## src/rtl/game_hilo_scored_if.sv

```systemverilog
// ---------------------------------------------------------------------------
// game_hilo_scored_if
// Groups the player-facing signals of the hi/lo guessing game.
//   btn_higher  : guess "higher" button level (externally synchronised)
//   btn_lower   : guess "lower" button level (externally synchronised)
//   value       : number on the display
//   result      : 00 none, 01 correct, 10 wrong
//   score       : number of correct guesses (SCORE_W bits, saturating)
//   lives_left  : remaining wrong guesses before game over
//   busy        : reveal in progress
//   game_over   : no lives left
// Modports: slave = the game core, master = the player / environment.
// ---------------------------------------------------------------------------
interface game_hilo_scored_if #(
    parameter int SCORE_W = 8
);
    logic               btn_higher;
    logic               btn_lower;
    logic [3:0]         value;
    logic [1:0]         result;
    logic [SCORE_W-1:0] score;
    logic [2:0]         lives_left;
    logic               busy;
    logic               game_over;

    modport slave (
        input  btn_higher, btn_lower,
        output value, result, score, lives_left, busy, game_over
    );

    modport master (
        output btn_higher, btn_lower,
        input  value, result, score, lives_left, busy, game_over
    );
endinterface

```

## src/rtl/game_hilo_scored.sv

```systemverilog
// ---------------------------------------------------------------------------
// game_hilo_scored
// Higher/lower guessing game with score and lives. A free-running 16-bit
// LFSR feeds a draw register holding a number in 0..NUM_MAX. The player
// guesses whether the draw is higher or lower than the displayed number;
// the draw is then revealed for DELAY_TIME cycles and becomes the new
// current number. Running out of lives enters OVER; any guess restarts.
// Ports:
//   clk   : clock, all state on the rising edge
//   reset : asynchronous active-high reset
//   bus   : game_hilo_scored_if.slave (buttons in, display/status out)
// Compile-time option:
//   TIE_WINS_EN : when defined, draw == current counts as a correct guess
//                 for both buttons; otherwise a tie is wrong for both.
// All outputs come straight from registers.
// ---------------------------------------------------------------------------
module game_hilo_scored #(
    parameter int          NUM_MAX    = 9,
    parameter int          START_NUM  = 5,
    parameter int          DELAY_TIME = 10_000_000,
    parameter int          LIVES      = 3,
    parameter int          SCORE_W    = 8,
    parameter logic [15:0] SEED       = 16'hACE1
) (
    input  logic              clk,
    input  logic              reset,
    game_hilo_scored_if.slave bus
);

    typedef enum logic [1:0] {
        ST_CHECK = 2'd0,
        ST_SHOW  = 2'd1,
        ST_OVER  = 2'd2
    } state_t;

    localparam int                 CNT_W     = (DELAY_TIME > 1) ? $clog2(DELAY_TIME) : 1;
    localparam logic [CNT_W-1:0]   CNT_LAST  = CNT_W'(DELAY_TIME - 1);
    localparam logic [SCORE_W-1:0] SCORE_MAX = {SCORE_W{1'b1}};
    localparam logic [3:0]         START_V   = 4'(START_NUM);
    localparam logic [3:0]         MAX_V     = 4'(NUM_MAX);
    localparam logic [2:0]         LIVES_V   = 3'(LIVES);

    // Fibonacci LFSR step, taps 16,14,13,11.
    function automatic logic [15:0] lfsr_step(input logic [15:0] s);
        return {s[14:0], s[15] ^ s[13] ^ s[12] ^ s[10]};
    endfunction

    // Judge a guess: 1 = correct. The tie rule is fixed at compile time.
    function automatic logic judge(input logic hi, input logic [3:0] d, input logic [3:0] c);
        logic ok;
`ifdef TIE_WINS_EN
        if (d == c) begin
            ok = 1'b1;
        end else if (hi) begin
            ok = (d > c);
        end else begin
            ok = (d < c);
        end
`else
        if (hi) begin
            ok = (d > c);
        end else begin
            ok = (d < c);
        end
`endif
        return ok;
    endfunction

    state_t             state_r, state_s;
    logic [15:0]        lfsr_r;
    logic [3:0]         draw_r;
    logic [3:0]         cur_r, cur_s;
    logic [3:0]         reveal_r, reveal_s;
    logic [CNT_W-1:0]   cnt_r, cnt_s;
    logic               hi_prev_r, lo_prev_r;
    logic [3:0]         value_r, value_s;
    logic [1:0]         result_r, result_s;
    logic [SCORE_W-1:0] score_r, score_s;
    logic [2:0]         lives_r, lives_s;
    logic               busy_r, busy_s;
    logic               over_r, over_s;
    logic               ev_hi_s, ev_lo_s, ev_s;

    // Rising-edge guess detection; an edge while the other button is down is ignored.
    always_comb begin
        ev_hi_s = bus.btn_higher & ~hi_prev_r & ~bus.btn_lower;
        ev_lo_s = bus.btn_lower  & ~lo_prev_r & ~bus.btn_higher;
        ev_s    = ev_hi_s | ev_lo_s;
    end

    // Next-state and next-output logic for the game FSM.
    always_comb begin
        state_s  = state_r;
        cur_s    = cur_r;
        reveal_s = reveal_r;
        cnt_s    = cnt_r;
        value_s  = value_r;
        result_s = result_r;
        score_s  = score_r;
        lives_s  = lives_r;
        busy_s   = busy_r;
        over_s   = over_r;
        case (state_r)
            ST_CHECK: begin
                if (ev_s) begin
                    // Judged against the draw of the event cycle; revealed from next cycle.
                    reveal_s = draw_r;
                    value_s  = draw_r;
                    busy_s   = 1'b1;
                    cnt_s    = '0;
                    state_s  = ST_SHOW;
                    if (judge(ev_hi_s, draw_r, cur_r)) begin
                        result_s = 2'b01;
                        if (score_r != SCORE_MAX) begin
                            score_s = score_r + SCORE_W'(1);
                        end else begin
                            score_s = score_r;
                        end
                    end else begin
                        result_s = 2'b10;
                        if (lives_r != 3'd0) begin
                            lives_s = lives_r - 3'd1;
                        end else begin
                            lives_s = lives_r;
                        end
                    end
                end else begin
                    state_s = ST_CHECK;
                end
            end
            ST_SHOW: begin
                if (cnt_r == CNT_LAST) begin
                    cnt_s  = '0;
                    cur_s  = reveal_r;
                    busy_s = 1'b0;
                    if (lives_r != 3'd0) begin
                        state_s  = ST_CHECK;
                        result_s = 2'b00;
                        over_s   = 1'b0;
                    end else begin
                        state_s  = ST_OVER;
                        result_s = 2'b10;
                        over_s   = 1'b1;
                    end
                end else begin
                    cnt_s = cnt_r + CNT_W'(1);
                end
            end
            ST_OVER: begin
                if (ev_s) begin
                    score_s  = '0;
                    lives_s  = LIVES_V;
                    cur_s    = draw_r;
                    value_s  = draw_r;
                    result_s = 2'b00;
                    over_s   = 1'b0;
                    state_s  = ST_CHECK;
                end else begin
                    state_s = ST_OVER;
                end
            end
            default: begin
                state_s  = ST_CHECK;
                busy_s   = 1'b0;
                result_s = 2'b00;
            end
        endcase
    end

    // LFSR, draw register and button history; these run in every state.
    always_ff @(posedge clk or posedge reset) begin
        if (reset) begin
            lfsr_r    <= SEED;
            draw_r    <= START_V;
            hi_prev_r <= 1'b1;
            lo_prev_r <= 1'b1;
        end else begin
            lfsr_r    <= lfsr_step(lfsr_r);
            hi_prev_r <= bus.btn_higher;
            lo_prev_r <= bus.btn_lower;
            if (lfsr_r[3:0] <= MAX_V) begin
                draw_r <= lfsr_r[3:0];
            end else begin
                draw_r <= draw_r;
            end
        end
    end

    // FSM state and registered outputs.
    always_ff @(posedge clk or posedge reset) begin
        if (reset) begin
            state_r  <= ST_CHECK;
            cur_r    <= START_V;
            reveal_r <= START_V;
            cnt_r    <= '0;
            value_r  <= START_V;
            result_r <= 2'b00;
            score_r  <= '0;
            lives_r  <= LIVES_V;
            busy_r   <= 1'b0;
            over_r   <= 1'b0;
        end else begin
            state_r  <= state_s;
            cur_r    <= cur_s;
            reveal_r <= reveal_s;
            cnt_r    <= cnt_s;
            value_r  <= value_s;
            result_r <= result_s;
            score_r  <= score_s;
            lives_r  <= lives_s;
            busy_r   <= busy_s;
            over_r   <= over_s;
        end
    end

    assign bus.value      = value_r;
    assign bus.result     = result_r;
    assign bus.score      = score_r;
    assign bus.lives_left = lives_r;
    assign bus.busy       = busy_r;
    assign bus.game_over  = over_r;

endmodule

```

## src/flat_wrapper.sv

```systemverilog
// flat-port wrapper written by rule: the top's interface ports become plain ports
module game_hilo_scored_flat 
#(
    parameter int          NUM_MAX    = 9,
    parameter int          START_NUM  = 5,
    parameter int          DELAY_TIME = 10_000_000,
    parameter int          LIVES      = 3,
    parameter int          SCORE_W    = 8,
    parameter logic [15:0] SEED       = 16'hACE1
)
  (clk, reset, bus_btn_higher, bus_btn_lower, bus_value, bus_result, bus_score, bus_lives_left, bus_busy, bus_game_over);
  game_hilo_scored_if #(.SCORE_W(SCORE_W)) bus_i ();
  input  logic clk;
  input  logic reset;
  input wire logic [$bits(bus_i.btn_higher)-1:0] bus_btn_higher;
  input wire logic [$bits(bus_i.btn_lower)-1:0] bus_btn_lower;
  output wire logic [$bits(bus_i.value)-1:0] bus_value;
  output wire logic [$bits(bus_i.result)-1:0] bus_result;
  output wire logic [$bits(bus_i.score)-1:0] bus_score;
  output wire logic [$bits(bus_i.lives_left)-1:0] bus_lives_left;
  output wire logic [$bits(bus_i.busy)-1:0] bus_busy;
  output wire logic [$bits(bus_i.game_over)-1:0] bus_game_over;
  assign bus_i.btn_higher = bus_btn_higher;
  assign bus_i.btn_lower = bus_btn_lower;
  assign bus_value = bus_i.value;
  assign bus_result = bus_i.result;
  assign bus_score = bus_i.score;
  assign bus_lives_left = bus_i.lives_left;
  assign bus_busy = bus_i.busy;
  assign bus_game_over = bus_i.game_over;
  game_hilo_scored #(.NUM_MAX(NUM_MAX), .START_NUM(START_NUM), .DELAY_TIME(DELAY_TIME), .LIVES(LIVES), .SCORE_W(SCORE_W), .SEED(SEED)) u_core (.clk(clk), .reset(reset), .bus(bus_i));
endmodule
```

## config.mk

```make
export PLATFORM = asap7
export DESIGN_NAME = game_hilo_scored_flat
export DESIGN_NICKNAME = d
export VERILOG_FILES = /design/src/rtl/game_hilo_scored_if.sv /design/src/rtl/game_hilo_scored.sv /design/src/flat_wrapper.sv
export SDC_FILE = /design/constraint.sdc
export NUM_CORES = 1
export LEC_CHECK = 0
export BUFFER_PORTS_ARGS = -buffer_cell BUFx2_ASAP7_75t_R
export CORE_MARGIN = 2
export CORE_UTILIZATION = 50
export CORNER = TC
export DETAILED_ROUTE_END_ITERATION = 16
export GPL_TIMING_DRIVEN = 0
export PLACE_DENSITY = 0.71
export SLEW_MARGIN = 5
export SYNTH_ARGS = -nofsm -noshare
export SYNTH_HDL_FRONTEND = slang
export SYNTH_SLANG_ARGS = --single-unit
export TNS_END_PERCENT = 10
```

## constraint.sdc

```tcl
# times in ps, capacitances in fF
create_clock -name clk -period 1139 [get_ports clk]
set_input_delay 56.95 -clock clk [delete_from_list [all_inputs] [get_ports clk]]
set_output_delay 56.95 -clock clk [all_outputs]
set_load 2 [all_outputs]
```

Yosys cells after proc, flatten, opt, wreduce, memory -nomap -nowiden:

Index checks and enable logic that the tools add are counted.

* register bits after elaboration: 75
* input bits: 4
* output and inout bits: 19
* logic and storage cells: 93

* $add $sub $neg: 3
* $lt $le $gt $ge: 3
* equal/unequal tests: 11
* multiplexer cells: 35
* bitwise operators: 13
* reductions and logical operators: 14

Operators with widths (number)
* 24-bit 2-to-1 mux: 2
* 24-bit one-hot mux with 2 select lines: 1
* 8-bit 2-to-1 mux: 4
* 24-bit by 1-bit adder with 24-bit output (second input constant): 1
* 24-bit == test (second input constant): 1
* 8-bit one-hot mux with 2 select lines: 1
* 2-bit 2-to-1 mux: 6
* 3-bit 2-to-1 mux: 4
* 2-bit by 1-bit != test with 1-bit output (second input constant): 6
* 2-bit one-hot mux with 3 select lines: 2
* 5-bit AND reduction: 2
* 1-bit 2-to-1 mux: 9
* 3-bit AND reduction: 3
* 8-bit by 1-bit adder with 8-bit output (second input constant): 1
* 4-bit 2-to-1 mux: 2
* 8-bit != test (second input constant): 1
* 4-bit one-hot mux with 2 select lines: 1
* 3-bit one-hot mux with 2 select lines: 1
* 2-bit AND reduction: 3
* 2-bit nonzero test: 3
* 1-bit NOT: 5
* 1-bit bitwise AND: 4
* 4-bit > comparator: 1
* 4-bit less-or-equal comparator (second input constant): 1
* other kinds (12): 14

Logic depth before layout (Yosys ltp):

* depth in word-level cells: 9
* depth in mapped cells: 8
* mapped depth without buffers: 7

Least setup slack after synthesis:

OpenSTA, ideal clock, no wires.

* kind: register -> register
* start point: register u_core.cnt_r[0]
* end point: register u_core.cnt_r[21]
* arrival: 402.2 ps
* required time: 1120.2 ps
* setup slack: 718.1 ps
* cell stages (with the launch flop): 9
* buffers on the path: 1
* cells stage by stage: DFFASRHQNx1 -> OR5x1 -> OR4x1 -> OR4x1 -> OR4x1 -> BUFx6f -> OR3x1 -> XOR2x2 -> AND2x2

* longest elaborated chain between the ends: 3
* elaborated cells on any way between the ends: 4

Ends and longest elaborated chain
* from (decl): line game_hilo_scored.sv:74 `logic [CNT_W-1:0] cnt_r, cnt_s;`
* from (signal assigned): line game_hilo_scored.sv:206 `cnt_r <= cnt_s;`
* 24-bit by 1-bit adder with 24-bit output or 24-bit == test (tied branches): line game_hilo_scored.sv:146, game_hilo_scored.sv:132
* 24-bit 2-to-1 mux (*): line game_hilo_scored.sv:132 `if (cnt_r == CNT_LAST) begin`
* 24-bit one-hot mux with 2 select lines (*): line game_hilo_scored.sv:103 `case (state_r)`

Every way passes the cells marked *; elsewhere a longest branch is shown, timed or not.
A chain may end at the register's enable or synchronous reset.

Final worst setup path:

Same ends and word-level chain as after synthesis.

==> reports/results.md <==
| Stage | Item | Value |
|:---|:---|:---|
| global routing | Vias in the first global route | 3496 |
| global routing | Wire length of the first global-routing pass | 1603 um |
| place | Area after detailed placement | 62.55 um2 |
| detailed routing | First-pass iteration count of the detailed router | 4 |
| floorplan | Die height | 14.47 um |
| worst setup path | Delay of the slowest cell on the worst path | 88 ps |
| detailed routing | Final routed wire length divided by cell count | 1.691 um |
| floorplan | Number of placed I/O pins | 23 |
| place | Detailed Place HPWL | 710.7 um |
| logic synthesis | Most used flip-flop cell after synthesis | DFFASRHQNx1_ASAP7_75t_R |
| cts | Clock-pin transition on the worst setup and hold timing paths | 38 ps |
| sta | RSZ-0062 raised after global routing | no |
| hold path | Worst min-delay path category | input pin to flop |
| cts | Clock tree sinks | 75 |
| cts | Master cell of the clock root buffer | BUFx2_ASAP7_75t_R |
| worst setup path | Maximum fanout along the worst path | 8 |
| floorplan | Starting utilization of the core area | 0.5154 |
| finish | Ant. Diodes | 0 |
| sta | Final-report max-slew violation count | 0 |
| sta | Clk_skew | 6.634 ps |
| finish | Synthesis-to-finish area growth | 17.23% |
| detailed routing | DRT iter0 DRCs | 97 |
| sta | Share of the clock period used by the worst path | 0.3950 |
| logic synthesis | Post-synthesis instance area | 54.82 um2 |
| logic synthesis | Warning count from the yosys run | 1 |
| place | Final GP Congestion | 0.5758 |
| pwr | Leakage power | 50.45 nW |
| logic synthesis | Seq cells post-synth | 75 |
| global routing | Largest net degree at the start of global routing | 31 |
| sta | Number of setup violations in the final report | 0 |
| cts | Hold bufs inserted after CTS | 3 |
| floorplan | Die area | 209.4 um2 |
| worst setup path | Startpoint class of the critical path | flop |
| cts | Clock latency on the worst-skew pair | 66 ps |
| global routing | Global-route total usage across every layer | 0.05640 |
| logic synthesis | Asr flop ratio synth | 1.000 |
| worst setup path | Cell breakdown of the critical path | OR5x1 -> OR4x1 -> OR4x1 -> OR4x1 -> BUFx6f -> OR3x1 -> XOR2x2 -> AND2x2 |
| finish | Summed area of non-filler cells in the final layout | 64.27 um2 |
| pwr | Total Power | 0.1002 mW |
| detailed routing | Drt total wl | 952 um |
| sta | Smallest hold slack | 7.256 ps |
| logic synthesis | Cells after Synth | 369 |
| pwr | Maximum ir drop on the vdd rail | 0.6633 mV |
| logic synthesis | Most area-consuming cells after synthesis | DFFASRHQNx1_ASAP7_75t_R, AO21x1_ASAP7_75t_R, OA21x2_ASAP7_75t_R |
| sta | Fmax | 2223 MHz |
| place | Placed insts | 543 |
| logic synthesis | Proportion of synthesized chip area in sequential cells | 0.5186 |
| run | Number of maximum-capacitance constraint violations | 0 |
| outcome | Outcome | finished clean |
| detailed routing | Via count | 3702 |
| detailed routing | Via-to-Cell Ratio | 6.575 |
| cts | Count of H-tree levels built during CTS | 3 |
| finish | Proportion of layout cells with a drive suffix above 1 | 0.2526 |
| sta | Max-Slew Margin vs Limit | 0.6950 |
| detailed routing | ANT nets after route | 0 |
| sta | Final critical path time including I/O delays and setup | 449.9 ps |
| floorplan | Horizontal die dimension | 14.47 um |
| floorplan | Rows | 38 |
| floorplan | Core Footprint | 106.4 um2 |
| cts | Setup fix buffers added after clock tree synthesis | 0 |
| sta | Hold Violations, Final | 0 |
| worst setup path | Most frequent cell on the critical path | OR4x1_ASAP7_75t_R |
| cts | Clock tree from TritonCTS | done |
| cts | Max Root-Sink Buffers | 2 |
| finish | End-of-flow core utilization | 0.6042 |
| sta | Post-route worst setup slack | 689.1 ps |
| finish | Final instance count without filler cells | 563 |
| sta | Total Neg Setup Slack | 0 ps |
| worst setup path | Capturing element type of the critical path | flop |
| finish | Fillers | 579 |
| worst setup path | Master of the slowest instance on the critical path | DFFASRHQNx1_ASAP7_75t_R |
| place | I/O Buffers | 22 |
| cts | Total clock buffers created by CTS | 9 |
| worst setup path | Type of the setup path with the least slack | flop to flop |
| place | Worst slack after detailed placement | 697.1 ps |
| worst setup path | Data arrival time at the worst-slack endpoint | 500 ps |
| logic synthesis | Top cell type by total area after synthesis | DFFASRHQNx1_ASAP7_75t_R |
| detailed routing | DRC violations left | 0 |
| logic synthesis | Area fraction of the dominant cell type after synthesis | 0.5186 |
| finish | Multi-input logic area | 22.69 um2 |
| logic synthesis | Unique cell type count in the Yosys netlist | 30 |
| logic synthesis | Mean instance size in the synthesized netlist | 0.1486 um2 |
| finish | Commonest cells after routing, fill and taps aside | DFFASRHQNx1_ASAP7_75t_R, TIEHIx1_ASAP7_75t_R, INVx1_ASAP7_75t_R, BUFx2_ASAP7_75t_R, AO21x1_ASAP7_75t_R |
| global routing | Total global routing overflow | 0 |
| finish | Total number of nets in the final design | 486 |
| worst setup path | Required time at the endpoint of the critical path | 1189 ps |
| cts | Post-cts repair resize count | 0 |
| finish | Area taken by flip-flops and latches | 28.43 um2 |
| sta | Worst-Margin Slew | 97.61 ps |
| pwr | Power per cell area | 1559 nW/um2 |
-- per-layer routing --
metal,vias to the layer above,global-route usage,routed length [um]
M7,-,0,0
M6,0,0,0
M5,0,0.01529,17
M4,26,0.01942,67
M3,161,0.1257,533
M2,2116,0.1124,333
M1,1399,-,-
-- report_power, final --
group	switching, mW	internal (mW)
Clock	0.0269	0.0174
Sequential	0.000460	0.0491
Combinational	0.00438	0.00196
Total	0.0317	0.0684
-- kinds of logic after synthesis --
group,share of synthesized area
other,0.0007979
AND/OR/NAND/NOR,0.1705
buffers and inverters,0.06676
AO/OA/AOI/OAI,0.2141
flip-flops,0.5186
XOR/XNOR,0.02926
-- critical path: cells and delay by family (launching register included) --
| kind | cells | cell delay (ps) |
|---|---|---|
| DFF | 1 | 88 |
| xor gates and xnor gates | 1 | 36 |
| buffers and inverters | 1 | 23 |
| and+or+nand+nor | 6 | 285 |
-- final timing paths --
kind / startpoint / endpoint / slack (ps) / depth (start not counted)
setup / recovery: u_core.cnt_r[0] / u_core.cnt_r[21] / 689 / 8
hold / removal: bus_btn_higher / u_core.hi_prev_r / 7 / 2
setup reg to reg: u_core.cnt_r[0] / u_core.cnt_r[21] / 689 / 8
hold reg to reg: u_core.lfsr_r[6] / u_core.lfsr_r[7] / 43 / 1
max in group asynchronous: reset / u_core.lfsr_r[5] / 1032 / 4
min in group asynchronous: reset / u_core.bus.lives_left[2] / 14 / 3
-- sequential cells by signal, summed over array words and instances, names as in the netlist --
| name | cells |
|---|---|
| u_core.cnt_r | 24 |
| u_core.lfsr_r | 16 |
| u_core.bus.score | 8 |
| u_core.bus.value | 4 |
| u_core.cur_r | 4 |
| u_core.draw_r | 4 |
| u_core.reveal_r | 4 |
| u_core.bus.lives_left | 3 |
| u_core.bus.result | 2 |
| u_core.state_r | 2 |
| u_core.bus.busy | 1 |
| u_core.bus.game_over | 1 |
| u_core.hi_prev_r | 1 |
| u_core.lo_prev_r | 1 |
-- cells in the mapped netlist, types with 11 or more instances --
library cell             instances
AND3x1_ASAP7_75t_R              16
OR4x1_ASAP7_75t_R               11
INVx1_ASAP7_75t_R               62
OR3x1_ASAP7_75t_R               18
NAND2x1_ASAP7_75t_R             24
AND2x2_ASAP7_75t_R              13
BUFx2_ASAP7_75t_R               11
DFFASRHQNx1_ASAP7_75t_R         75
OA21x2_ASAP7_75t_R              27
AO21x1_ASAP7_75t_R              33
OAI21x1_ASAP7_75t_R             12
-- final cells by class --
class,instances,share of cell area
clock buffer,13,0.01838
clock inverter,3,0.003857
buffer,12,0.01475
tap,76,0.03448
timing repair buffer,28,0.03947
inverter,62,0.04265
tie,75,0.05104
multi-input combinational,219,0.3530
sequential,75,0.4424
No activity file was read; power rests on OpenSTA's default activity.
